--- src/rtl/halfbridge_pwm_scheduler_if.sv ---
// Half-bridge PWM scheduler bus: run/fault control and configuration in,
// shared counter, edge tick numbers and status out.
interface halfbridge_pwm_scheduler_if #(
    parameter int bitwidth = 10
);
    logic                enable;
    logic                fault;
    logic                fault_clear;
    logic                update_strobe;
    logic [bitwidth-1:0] period;
    logic [bitwidth-1:0] duty;
    logic [bitwidth-1:0] deadtime;

    logic [bitwidth-1:0] counter_value;
    logic [bitwidth-1:0] tick_number_rising_edge_high;
    logic [bitwidth-1:0] tick_number_falling_edge_high;
    logic [bitwidth-1:0] tick_number_rising_edge_low;
    logic [bitwidth-1:0] tick_number_falling_edge_low;
    logic                pulse_reset;
    logic                period_start;
    logic                update_pending;
    logic                fault_active;

    modport master (
        output enable, fault, fault_clear, update_strobe, period, duty, deadtime,
        input  counter_value, tick_number_rising_edge_high, tick_number_falling_edge_high,
               tick_number_rising_edge_low, tick_number_falling_edge_low,
               pulse_reset, period_start, update_pending, fault_active
    );

    modport slave (
        input  enable, fault, fault_clear, update_strobe, period, duty, deadtime,
        output counter_value, tick_number_rising_edge_high, tick_number_falling_edge_high,
               tick_number_rising_edge_low, tick_number_falling_edge_low,
               pulse_reset, period_start, update_pending, fault_active
    );
endinterface

--- src/rtl/halfbridge_pwm_scheduler.sv ---
// Half-bridge leg timing controller: shared period counter, double-buffered
// config, dead-time-aware edge ticks, and run/stop/fault sequencing.
module halfbridge_pwm_scheduler #(
    parameter int bitwidth = 10
) (
    input  logic                        clock,
    input  logic                        reset,
    halfbridge_pwm_scheduler_if.slave   bus
);
    localparam int W1 = bitwidth + 1;

    typedef enum logic [1:0] {S_IDLE, S_RUN, S_STOPPING, S_FAULT} state_t;

    typedef struct packed {
        logic [bitwidth-1:0] rise_h;
        logic [bitwidth-1:0] fall_h;
        logic [bitwidth-1:0] rise_l;
        logic [bitwidth-1:0] fall_l;
    } ticks_t;

    // Duty is clamped so both dead bands fit; if they cannot, every edge
    // collapses onto the period end and both sides stay low.
    function automatic ticks_t calc_ticks(input logic [bitwidth-1:0] per,
                                          input logic [bitwidth-1:0] duty,
                                          input logic [bitwidth-1:0] dt);
        ticks_t           t;
        logic [W1-1:0]    per_w, duty_w, dt_w, two_dt, dmax, d;
        per_w  = {1'b0, per};
        duty_w = {1'b0, duty};
        dt_w   = {1'b0, dt};
        two_dt = {dt, 1'b0};
        if (two_dt >= per_w) begin
            t = '{rise_h: per, fall_h: per, rise_l: per, fall_l: per};
        end else begin
            dmax     = per_w - two_dt;
            d        = (duty_w < dmax) ? duty_w : dmax;
            t.rise_h = dt;
            t.fall_h = bitwidth'(dt_w + d);
            t.rise_l = bitwidth'(dt_w + d + dt_w);
            t.fall_l = per;
        end
        return t;
    endfunction

    state_t              state_q, state_d;
    logic [bitwidth-1:0] cnt_q, cnt_d;
    logic [bitwidth-1:0] pend_per_q, pend_per_d, pend_duty_q, pend_duty_d, pend_dt_q, pend_dt_d;
    logic [bitwidth-1:0] act_per_q, act_per_d, act_duty_q, act_duty_d, act_dt_q, act_dt_d;
    logic                upd_pend_q, upd_pend_d;
    ticks_t              ticks_q, ticks_d;
    logic                pulse_reset_q, pulse_reset_d;
    logic                period_start_q, period_start_d;
    logic                fault_active_q, fault_active_d;

    logic running, running_next, at_end, apply;

    assign running      = (state_q == S_RUN) || (state_q == S_STOPPING);
    assign running_next = (state_d == S_RUN) || (state_d == S_STOPPING);
    assign at_end       = running && (cnt_q >= act_per_q);
    assign apply        = upd_pend_q && ((state_q == S_IDLE) || at_end);

    always_ff @(posedge clock or negedge reset) begin
        if (!reset) state_q <= S_IDLE;
        else        state_q <= state_d;
    end

    always_comb begin
        state_d = state_q;
        case (state_q)
            S_IDLE:     if (bus.enable) state_d = S_RUN;
            S_RUN:      if (!bus.enable) state_d = S_STOPPING;
            S_STOPPING: if (bus.enable) state_d = S_RUN;
                        else if (at_end) state_d = S_IDLE;
            S_FAULT:    if (bus.fault_clear) state_d = S_IDLE;
            default:    state_d = S_IDLE;
        endcase
        if (bus.fault) state_d = S_FAULT;
    end

    always_comb begin
        cnt_d = '0;
        if (running_next && running && !at_end) cnt_d = cnt_q + 1'b1;
        pulse_reset_d  = !running_next;
        period_start_d = running_next && (cnt_d == '0);
        fault_active_d = (state_d == S_FAULT);

        pend_per_d  = bus.update_strobe ? bus.period   : pend_per_q;
        pend_duty_d = bus.update_strobe ? bus.duty     : pend_duty_q;
        pend_dt_d   = bus.update_strobe ? bus.deadtime : pend_dt_q;
        act_per_d   = apply ? pend_per_q  : act_per_q;
        act_duty_d  = apply ? pend_duty_q : act_duty_q;
        act_dt_d    = apply ? pend_dt_q   : act_dt_q;
        // A strobe landing on the apply cycle stays pending for the next boundary.
        upd_pend_d  = bus.update_strobe ? 1'b1 : (apply ? 1'b0 : upd_pend_q);

        ticks_d = calc_ticks(act_per_d, act_duty_d, act_dt_d);
    end

    always_ff @(posedge clock or negedge reset) begin
        if (!reset) begin
            cnt_q          <= '0;
            pend_per_q     <= '0;
            pend_duty_q    <= '0;
            pend_dt_q      <= '0;
            act_per_q      <= '0;
            act_duty_q     <= '0;
            act_dt_q       <= '0;
            upd_pend_q     <= 1'b0;
            ticks_q        <= '0;
            pulse_reset_q  <= 1'b1;
            period_start_q <= 1'b0;
            fault_active_q <= 1'b0;
        end else begin
            cnt_q          <= cnt_d;
            pend_per_q     <= pend_per_d;
            pend_duty_q    <= pend_duty_d;
            pend_dt_q      <= pend_dt_d;
            act_per_q      <= act_per_d;
            act_duty_q     <= act_duty_d;
            act_dt_q       <= act_dt_d;
            upd_pend_q     <= upd_pend_d;
            ticks_q        <= ticks_d;
            pulse_reset_q  <= pulse_reset_d;
            period_start_q <= period_start_d;
            fault_active_q <= fault_active_d;
        end
    end

    assign bus.counter_value                 = cnt_q;
    assign bus.tick_number_rising_edge_high  = ticks_q.rise_h;
    assign bus.tick_number_falling_edge_high = ticks_q.fall_h;
    assign bus.tick_number_rising_edge_low   = ticks_q.rise_l;
    assign bus.tick_number_falling_edge_low  = ticks_q.fall_l;
    assign bus.pulse_reset                   = pulse_reset_q;
    assign bus.period_start                  = period_start_q;
    assign bus.update_pending                = upd_pend_q;
    assign bus.fault_active                  = fault_active_q;
endmodule

--- src/flat_wrapper.sv ---
// flat-port wrapper written by rule: the top's interface ports become plain ports
module halfbridge_pwm_scheduler_flat 
#(
    parameter int bitwidth = 10
)
  (clock, reset, bus_enable, bus_fault, bus_fault_clear, bus_update_strobe, bus_period, bus_duty, bus_deadtime, bus_counter_value, bus_tick_number_rising_edge_high, bus_tick_number_falling_edge_high, bus_tick_number_rising_edge_low, bus_tick_number_falling_edge_low, bus_pulse_reset, bus_period_start, bus_update_pending, bus_fault_active);
  halfbridge_pwm_scheduler_if #(.bitwidth(bitwidth)) bus_i ();
  input  logic clock;
  input  logic reset;
  input wire logic [$bits(bus_i.enable)-1:0] bus_enable;
  input wire logic [$bits(bus_i.fault)-1:0] bus_fault;
  input wire logic [$bits(bus_i.fault_clear)-1:0] bus_fault_clear;
  input wire logic [$bits(bus_i.update_strobe)-1:0] bus_update_strobe;
  input wire logic [$bits(bus_i.period)-1:0] bus_period;
  input wire logic [$bits(bus_i.duty)-1:0] bus_duty;
  input wire logic [$bits(bus_i.deadtime)-1:0] bus_deadtime;
  output wire logic [$bits(bus_i.counter_value)-1:0] bus_counter_value;
  output wire logic [$bits(bus_i.tick_number_rising_edge_high)-1:0] bus_tick_number_rising_edge_high;
  output wire logic [$bits(bus_i.tick_number_falling_edge_high)-1:0] bus_tick_number_falling_edge_high;
  output wire logic [$bits(bus_i.tick_number_rising_edge_low)-1:0] bus_tick_number_rising_edge_low;
  output wire logic [$bits(bus_i.tick_number_falling_edge_low)-1:0] bus_tick_number_falling_edge_low;
  output wire logic [$bits(bus_i.pulse_reset)-1:0] bus_pulse_reset;
  output wire logic [$bits(bus_i.period_start)-1:0] bus_period_start;
  output wire logic [$bits(bus_i.update_pending)-1:0] bus_update_pending;
  output wire logic [$bits(bus_i.fault_active)-1:0] bus_fault_active;
  assign bus_i.enable = bus_enable;
  assign bus_i.fault = bus_fault;
  assign bus_i.fault_clear = bus_fault_clear;
  assign bus_i.update_strobe = bus_update_strobe;
  assign bus_i.period = bus_period;
  assign bus_i.duty = bus_duty;
  assign bus_i.deadtime = bus_deadtime;
  assign bus_counter_value = bus_i.counter_value;
  assign bus_tick_number_rising_edge_high = bus_i.tick_number_rising_edge_high;
  assign bus_tick_number_falling_edge_high = bus_i.tick_number_falling_edge_high;
  assign bus_tick_number_rising_edge_low = bus_i.tick_number_rising_edge_low;
  assign bus_tick_number_falling_edge_low = bus_i.tick_number_falling_edge_low;
  assign bus_pulse_reset = bus_i.pulse_reset;
  assign bus_period_start = bus_i.period_start;
  assign bus_update_pending = bus_i.update_pending;
  assign bus_fault_active = bus_i.fault_active;
  halfbridge_pwm_scheduler #(.bitwidth(bitwidth)) u_core (.clock(clock), .reset(reset), .bus(bus_i));
endmodule
--- config.mk ---
export PLATFORM = asap7
export DESIGN_NAME = halfbridge_pwm_scheduler_flat
export DESIGN_NICKNAME = d
export VERILOG_FILES = /design/src/rtl/halfbridge_pwm_scheduler_if.sv /design/src/rtl/halfbridge_pwm_scheduler.sv /design/src/flat_wrapper.sv
export SDC_FILE = /design/constraint.sdc
export NUM_CORES = 1
export LEC_CHECK = 0
export BUFFER_PORTS_ARGS = -buffer_cell BUFx2_ASAP7_75t_R
export CORE_MARGIN = 0.75
export CORE_UTILIZATION = 55
export CORNER = TC
export DETAILED_ROUTE_END_ITERATION = 8
export GPL_TIMING_DRIVEN = 1
export PLACE_DENSITY = 0.77
export SLEW_MARGIN = 15
export SYNTH_ARGS = -nofsm -noshare
export SYNTH_HDL_FRONTEND = slang
export SYNTH_SLANG_ARGS = --single-unit
--- constraint.sdc ---
# times in ps, capacitances in fF
create_clock -name clock -period 1350 [get_ports clock]
set_input_delay 135 -clock clock [delete_from_list [all_inputs] [get_ports clock]]
set_output_delay 135 -clock clock [all_outputs]
set_load 10 [all_outputs]
==> reports/summary.txt, run 1 <==
routability cong.: 0.5994
Worst Hold End: u_core.act_duty_q[3]$_DFF_PN0_
1st-iter DRT viols: 187
Core Rows: 49
CTS tree: done
slowest cell on the critical path: DFFASRHQNx1
per-cell routed wire length: 1.869 um
max-cap violations: 0
status: completed
Crit Path Max Fanout: 31
Slew Viols, Final: 0
Final period util: 90.84%
ys async rst share: 100.0%
syn_area_per_cell: 0.1392 um^2
P&R area growth vs syn: 12.94%
first-pass GRT wire length: 3034 um
worst stage delay on the critical path: 80 ps
total clock sinks: 106
setup TNS: 0 ps
nets@finish: 936
Yosys top cell by area: DFFASRHQNx1
most common cell in the netlist: DFFASRHQNx1
Die Y: 15.01 um
FF-to-FF End: u_core.bus.tick_number_rising_edge_low[7]$_DFF_PN0_
Main synth FF type: DFFASRHQNx1
DR vias: 6864
highest achievable clock rate: 815.4 MHz
total gr overflow: 0
flop2flop setup slack: 124 ps
hold_buf cts: 0
Max clock buf depth: 2
Post-Syn Instances: 721
ANT nets after route: 0
HP Class: reg -> reg
DR DRC count: 0
M3 Routed Length: 899 um
yosys warns: 1
Min Clock Period, post-route: 1226 ps
Final Skew: 5.557 ps
vias per inst: 6.885
Req. time, crit path: 1399 ps
Crit path top cell by count: AO21x1
unrepaired setup endpoints after global routing: false
vias in the first global route: 6253
Synth top cells by count: DFFASRHQNx1, AO21x1, INVx1, AND2x2, NOR2x1
Die Wd: 15.01 um
detailed placement HPWL: 1478 um
IO Pins: 90
Final Hold Vio Count: 0
crit path kind: reg -> reg
WL M4: 189 um
FF+latch count, synth: 106
Post-Route WL: 1863 um
Starting Density: 56.21%
Resize count post-CTS: 0
ratio of cells with drive above 1 in the final layout: 34.71%
normalized max-slew margin: 36.03%
CP startpoint kind: flip-flop
CP Data Arrival Time: 1275 ps
CP endpoint kind: flip-flop
Setup Viol. Count Final: 0
reg2reg path depth: 34
Slew @ Worst Pin: 204.7 ps
Post-CTS Setup Bufs: 0
DIE AREA: 225.3 um^2
synthesized cell area: 100.4 um^2
reg2reg start: u_core.bus.counter_value[8]$_DFF_PN0_
H-tree depth: 3
Worst Min Path Start: u_core.pend_duty_q[3]$_DFFE_PN0P_
Synth top area share: 40.02%
Seq/Total Area, Yosys: 40.02%
unique cell type count in the Yosys netlist: 44
worst skew pair latency: 67 ps
Root Driver: BUFx4
CTS buffer count: 9
# port buffers: 89
hold path depth: 1
Final Util: 63.49%
drt first pass iters: 4
core footprint: 178.6 um^2
largest net degree at the start of global routing: 60
wl on M2: 722 um
synth top area cells: DFFASRHQNx1, AO21x1, AND2x2
clock edge transition at the registers on the reported setup and hold paths: 30 ps
n_diodes: 0
GRT Total Usage: 10.37%
metal layers:
layer,up-vias,share of wire [%],global-route usage (%)
M3,400,48,20.02
M5,0,2.8,3.115
M6,0,0,0
M1,2647,-,-
M2,3760,39,25.85
M4,57,10,2.131
M7,-,0,0
worst max path at each step:
stage | startpoint | to | slack (ps)
finish | u_core.bus.counter_value[8]$_DFF_PN0_ | u_core.bus.tick_number_rising_edge_low[7]$_DFF_PN0_ | 124
global route | u_core.bus.counter_value[8]$_DFF_PN0_ | u_core.bus.tick_number_rising_edge_low[7]$_DFF_PN0_ | 82
CTS | u_core.bus.counter_value[8]$_DFF_PN0_ | u_core.bus.tick_number_rising_edge_low[7]$_DFF_PN0_ | 134
detailed placement | u_core.bus.counter_value[8]$_DFF_PN0_ | u_core.bus.tick_number_rising_edge_low[7]$_DFF_PN0_ | 141
global placement | u_core.bus.counter_value[8]$_DFF_PN0_ | u_core.bus.tick_number_rising_edge_low[7]$_DFF_PN0_ | 152
floorplan | u_core.bus.counter_value[0]$_DFF_PN0_ | u_core.bus.tick_number_rising_edge_low[7]$_DFF_PN0_ | 111
state kept, by name (all words and copies together) (netlist names):
signal                                    count
u_core.act_per_q                             10
u_core.pend_dt_q                             10
u_core.bus.tick_number_rising_edge_high      10
u_core.bus.fault_active                       1
u_core.bus.tick_number_rising_edge_low       10
u_core.act_dt_q                              10
u_core.pend_per_q                            10
u_core.bus.pulse_reset                        1
u_core.state_q                                2
u_core.bus.period_start                       1
u_core.bus.tick_number_falling_edge_high     10
u_core.bus.counter_value                     10
u_core.pend_duty_q                           10
u_core.act_duty_q                            10
u_core.bus.update_pending                     1
final cells by class:
type | instances | area, um^2
inverters | 101 | 4.564
multi-input cells | 480 | 52.94
repair buffers | 93 | 6.853
tie cells | 106 | 4.636
well taps | 98 | 2.858
clock inverters | 2 | 0.1895
fillers | 991 | 65.22
flip-flops and latches | 106 | 40.18
clock buffers | 11 | 1.166
cells by family (layout without fill, tap and decap cells):
group                    count (synthesis)  count (layout)  share of synthesized area (%)
adder cells (fa/ha/maj)                 12              12                          1.786
AND/OR/NAND/NOR                        213             213                          19.94
buffers and inverters                  134             207                          7.203
flip-flops                             106             106                          40.02
XOR/XNOR                                41              41                          6.593
other                                    1             106                        0.04357
AO/OA/AOI/OAI                          214             214                          24.41
stage by stage:
stage                     cell area (um^2)  setup slack [ps]  hold slack, ps  instances
after floorplan                      105.0             110.5           62.19        826
after global placement               112.0             152.1           70.81        984
after detailed placement             112.0             141.4           70.87        984
after CTS                            113.4             134.1           70.38        997
after global routing                 113.4             82.04           70.44        997
final                                113.4             123.6           68.21        997
worst max-delay path, delay by kind of cell, from the launching register on:
family | cells | cell delay (ps)
simple gates | 6 | 179
buf+inv | 4 | 92
flops | 1 | 80
compound gates | 15 | 548
xor+xnor | 4 | 132
fa+ha+maj | 5 | 161
cell usage in the layout, fill, tap and decap left out, drive strengths merged:
| cell type | instances |
|---|---|
| AND5 | 1 |
| AO221 | 4 |
| BUF | 104 |
| AND4 | 2 |
| AOI22 | 3 |
| MAJ | 9 |
| AOI211 | 8 |
| AO22 | 6 |
| AOI21 | 16 |
| NOR2 | 35 |
| NAND3 | 3 |
| OA221 | 2 |
| AND3 | 20 |
| TIEHI | 106 |
| OA22 | 2 |
| XNOR2 | 32 |
| OR3 | 24 |
| OR2 | 19 |
| OA211 | 20 |
| FA | 3 |
| AND2 | 56 |
| OA21 | 34 |
| XOR2 | 9 |
| AO32 | 2 |
| NAND2 | 31 |
| OR4 | 10 |
| AO21 | 93 |
| AOI221 | 2 |
| OAI21 | 7 |
| INV | 103 |
| OAI22 | 2 |
| AO211 | 9 |
| NOR3 | 12 |
| OA31 | 4 |
| DFFASRHQN | 106 |
Power of run 1 is left out: the tool's default activity adds up to more than one toggle a clock period on the data nets, which glitch-free logic cannot reach.
==> run 2, diff against run 1 <==
- MAX_ROUTING_LAYER: not set -> M5
- REMOVE_ABC_BUFFERS: not set -> 1
==> run 2 against run 1 <==
  * Final area rose by 0.12%
  * Non-clock buffer count rose by 2
  * Utilization rose by 0.074 points
  * Wire length rose by 1.8%
  * Hold slack got worse by 3.2 ps
  * Sequential share of layout area barely moved
  * Maximum frequency rose by 0.35%
  * Highest routed layer unchanged
  * Count of clock-buffer cells in the layout fell by 1
  * Global-route usage rose by 3.4 points
  * Setup slack improved by 4.3 ps
  * Final cell count rose by 0.20%
  * Via count fell by 0.29%
==> reports/summary.txt, run 2 (same netlist as run 1, synthesis figures left out) <==
wl on M2: 719 um
Crit Path Max Fanout: 31
core footprint: 178.6 um^2
cell family with most CP delay: compound AO/OA/AOI/OAI gates
CTS tree: done
Resize count post-CTS: 0
WL M4: 131 um
worst hold slack: 65.05 ps
Worst Min Path Start: u_core.pend_duty_q[3]$_DFFE_PN0P_
# port buffers: 89
unrepaired setup endpoints after global routing: false
total clock sinks: 106
Fillers: 1036
GRT Total Usage: 13.75%
Req. time, crit path: 1400 ps
most frequent cells in the layout: DFFASRHQNx1, TIEHIx1, AO21x1
setup TNS: 0 ps
DR vias: 6844
Setup Viol. Count Final: 0
largest net degree at the start of global routing: 57
per-cell routed wire length: 1.898 um
detailed placement HPWL: 1466 um
DIE AREA: 225.3 um^2
Max clock buf depth: 2
nets@finish: 938
DR DRC count: 0
H-tree depth: 3
Post-Route WL: 1896 um
Core Rows: 49
Die Y: 15.01 um
Final period util: 90.52%
worst skew pair latency: 68 ps
vias in the first global route: 6285
CP startpoint kind: flip-flop
ANT nets after route: 0
clock edge transition at the registers on the reported setup and hold paths: 28 ps
hold_buf cts: 0
1st-iter DRT viols: 210
Post-CTS Setup Bufs: 0
max-cap violations: 0
Die Wd: 15.01 um
n_diodes: 0
Crit path top cell by count: AO21x1
vias per inst: 6.851
ratio of cells with drive above 1 in the final layout: 34.85%
Slew @ Worst Pin: 181.9 ps
slowest cell on the critical path: DFFASRHQNx1
CP endpoint kind: flip-flop
HP Class: reg -> reg
Slew Viols, Final: 0
WP buf/inv: 5
first-pass GRT wire length: 3074 um
Root Driver: BUFx4
status: completed
CP Data Arrival Time: 1272 ps
drt first pass iters: 4
reg2reg start: u_core.bus.counter_value[8]$_DFF_PN0_
Setup crit start: u_core.bus.counter_value[8]$_DFF_PN0_
IO Pins: 90
crit path kind: reg -> reg
Final Skew: 5.948 ps
highest achievable clock rate: 818.3 MHz
M3 Routed Length: 988 um
Min Clock Period, post-route: 1222 ps
Final Hold Vio Count: 0
P&R area growth vs syn: 13.07%
normalized max-slew margin: 43.16%
worst stage delay on the critical path: 80 ps
CTS buffer count: 9
Starting Density: 56.21%
routability cong.: 0.6122
total gr overflow: 0
[run 2: cell count changes in the layout (fill, tap and decap cells not counted)]
cell,delta
INVx3,+3
BUFx3,+2
BUFx2,-1
INVx4,-1
INVx5,-1
[run 2: cell type report]
cell class / count / area [um^2] / area share (%)
timing repair buffer: 95 / 7.028 / 6.191
clock buffer: 10 / 1.094 / 0.9633
multi-input combinational: 480 / 52.94 / 46.63
inverter: 101 / 4.564 / 4.020
sequential: 106 / 40.18 / 35.40
tie: 106 / 4.636 / 4.084
tap: 98 / 2.858 / 2.517
clock inverter: 3 / 0.2187 / 0.1927
[run 2: per-stage QoR]
stage / util [%] / cells / cell area (um^2) / worst slack [ps]
4_1_cts: 63.56 / 999 / 113.5 / 139.3
3_3_place_gp: 62.82 / 986 / 112.2 / 159.9
2_1_floorplan: - / 793 / 102.3 / 66.32
5_1_grt: 63.56 / 999 / 113.5 / 89.27
6_report: 63.56 / 999 / 113.5 / 127.9
3_5_place_dp: 62.82 / 986 / 112.2 / 145.9
[run 2: worst reg2reg max path: cells and delay by family (launching register included)]
family | cells | stage delay (ps)
AOI/OAI and AO/OA | 15 | 548
adders and majority gates | 5 | 163
and+or+nand+nor | 6 | 149
xor gates and xnor gates | 4 | 134
buffers and inverters | 5 | 131
DFF | 1 | 80
[run 2: final timing paths]
check                                                                       to  slack (ps)  cells past startpoint
min in group asynchronous                      u_core.pend_dt_q[9]$_DFFE_PN0P_          80                      1
max reg2reg                u_core.bus.tick_number_rising_edge_low[7]$_DFF_PN0_         128                     35
min reg2reg                                     u_core.act_duty_q[3]$_DFF_PN0_          65                      1
max                        u_core.bus.tick_number_rising_edge_low[7]$_DFF_PN0_         128                     35
max in group asynchronous                     u_core.bus.pulse_reset$_DFF_PN1_        1098                      2
min                                             u_core.act_duty_q[3]$_DFF_PN0_          65                      1
[run 2: per-layer routing]
layer | part of all wire, % | track usage, %
M2 | 38 | 24.21
M3 | 52 | 22.09
M4 | 6.9 | 2.532
M5 | 3.0 | 2.732
M6 | 0 | -
M7 | 0 | -
Power of run 2 is left out for the same reason.
==> run 3, diff against run 2 <==
- CORE_UTILIZATION: 55 -> 28
- PLACE_DENSITY: 0.77 -> not set
==> run 3 against run 2 <==
  * Via count up 3.0%
  * Hold slack better by 0.45 ps
  * Utilization down 31 points
  * Sequential cell count unchanged
==> reports/summary.txt, run 3 (same netlist as run 1, synthesis figures left out) <==
slowest cell on the critical path: DFFASRHQNx1
Starting Density: 28.51%
drt first pass iters: 3
Die Y: 20.44 um
Resize count post-CTS: 0
unrepaired setup endpoints after global routing: false
worst skew pair latency: 72 ps
CTS buffer count: 9
Req. time, crit path: 1403 ps
Final period util: 92.44%
# port buffers: 89
GRT Total Usage: 8.659%
clock edge transition at the registers on the reported setup and hold paths: 33 ps
Final Non-Filler Cells: 1042
most frequent cells in the layout: DFFASRHQNx1, TIEHIx1, AO21x1
Root Driver: BUFx4
largest net degree at the start of global routing: 60
Post-Route WL: 2250 um
vias per inst: 6.767
Core Rows: 69
Slew @ Worst Pin: 258.3 ps
FF-to-FF End: u_core.bus.tick_number_rising_edge_low[7]$_DFF_PN0_
n_diodes: 0
crit path kind: reg -> reg
H-tree depth: 3
routability cong.: 0.6192
reg2reg start: u_core.bus.counter_value[8]$_DFF_PN0_
status: completed
vias in the first global route: 6289
IO Pins: 90
Crit path top cell by count: AO21x1
P&R area growth vs syn: 14.70%
CP endpoint kind: flip-flop
Post-CTS Setup Bufs: 0
Crit Path Max Fanout: 31
Worst Hold End: u_core.act_duty_q[3]$_DFF_PN0_
Max clock buf depth: 2
HP Class: reg -> reg
core footprint: 352.1 um^2
flop2flop setup slack: 102 ps
normalized max-slew margin: 19.28%
max-cap violations: 0
DIE AREA: 417.6 um^2
detailed placement HPWL: 1733 um
nets@finish: 938
Setup crit start: u_core.bus.counter_value[8]$_DFF_PN0_
CP Data Arrival Time: 1301 ps
first-pass GRT wire length: 3440 um
reg2reg path depth: 35
per-cell routed wire length: 2.159 um
CTS tree: done
total clock sinks: 106
highest achievable clock rate: 801.3 MHz
Placed Cells incl. Taps: 1026
Min Clock Period, post-route: 1248 ps
Final Hold Vio Count: 0
Setup Viol. Count Final: 0
worst stage delay on the critical path: 81 ps
setup TNS: 0 ps
hold_buf cts: 0
Die Wd: 20.44 um
total gr overflow: 0
DR vias: 7051
DR DRC count: 0
Worst Min Path Start: u_core.pend_duty_q[3]$_DFFE_PN0P_
1st-iter DRT viols: 123
worst hold slack: 65.50 ps
hold path depth: 1
CP startpoint kind: flip-flop
Final Skew: 6.805 ps
ratio of cells with drive above 1 in the final layout: 35.07%
ANT nets after route: 0
Slew Viols, Final: 0
-- run 3: changes by cell type in the layout (fill, tap and decap cells not counted) --
cell / delta
INVx3: -2
INVx6: +2
BUFx10: +1
BUFx2: +1
INVx5: +1
-- run 3: final cells by class --
| type | count | area (um^2) |
|---|---|---|
| tap | 138 | 4.024 |
| timing repair buffer | 95 | 7.028 |
| clock buffer | 12 | 1.371 |
| sequential | 106 | 40.18 |
| multi-input combinational | 480 | 52.94 |
| clock inverter | 4 | 0.4082 |
| fill | 1725 | 237.0 |
| inverter | 101 | 4.564 |
| tie | 106 | 4.636 |
-- run 3: worst max path at each step --
stage                                                               end  slack (ps)  cells after the start
global route        u_core.bus.tick_number_rising_edge_low[7]$_DFF_PN0_          59                     35
CTS                 u_core.bus.tick_number_rising_edge_low[7]$_DFF_PN0_         108                     35
global placement    u_core.bus.tick_number_rising_edge_low[7]$_DFF_PN0_         131                     35
floorplan           u_core.bus.tick_number_rising_edge_low[7]$_DFF_PN0_          66                     34
detailed placement  u_core.bus.tick_number_rising_edge_low[7]$_DFF_PN0_         117                     35
finish              u_core.bus.tick_number_rising_edge_low[7]$_DFF_PN0_         102                     35
-- run 3: worst max-delay path: cells and delay by family (launching register included) --
kind                     cells  cell delay [ps]
buffers and inverters        4               95
XOR/XNOR                     4              133
AO/OA/AOI/OAI               15              526
adder cells (fa/ha/maj)      5              169
AND/OR/NAND/NOR              7              212
flip-flops                   1               81
-- run 3: metrics by stage --
step,setup WS (ps),cell area [um^2],utilization [%]
after floorplan,66.32,102.3,-
after global placement,130.6,113.4,32.20
after detailed placement,117.1,113.4,32.20
after CTS,108.2,115.2,32.70
after global routing,59.40,115.2,32.70
final,102.0,115.2,32.70
-- run 3: routing by layer --
layer	share of wire, %	GRT usage (%)	wire length (um)
M7	0	-	0
M6	0	-	0
M4	6.8	1.727	154
M5	2.1	1.404	47
M2	43	16.51	974
M3	48	12.88	1074
Power of run 3 is left out for the same reason.
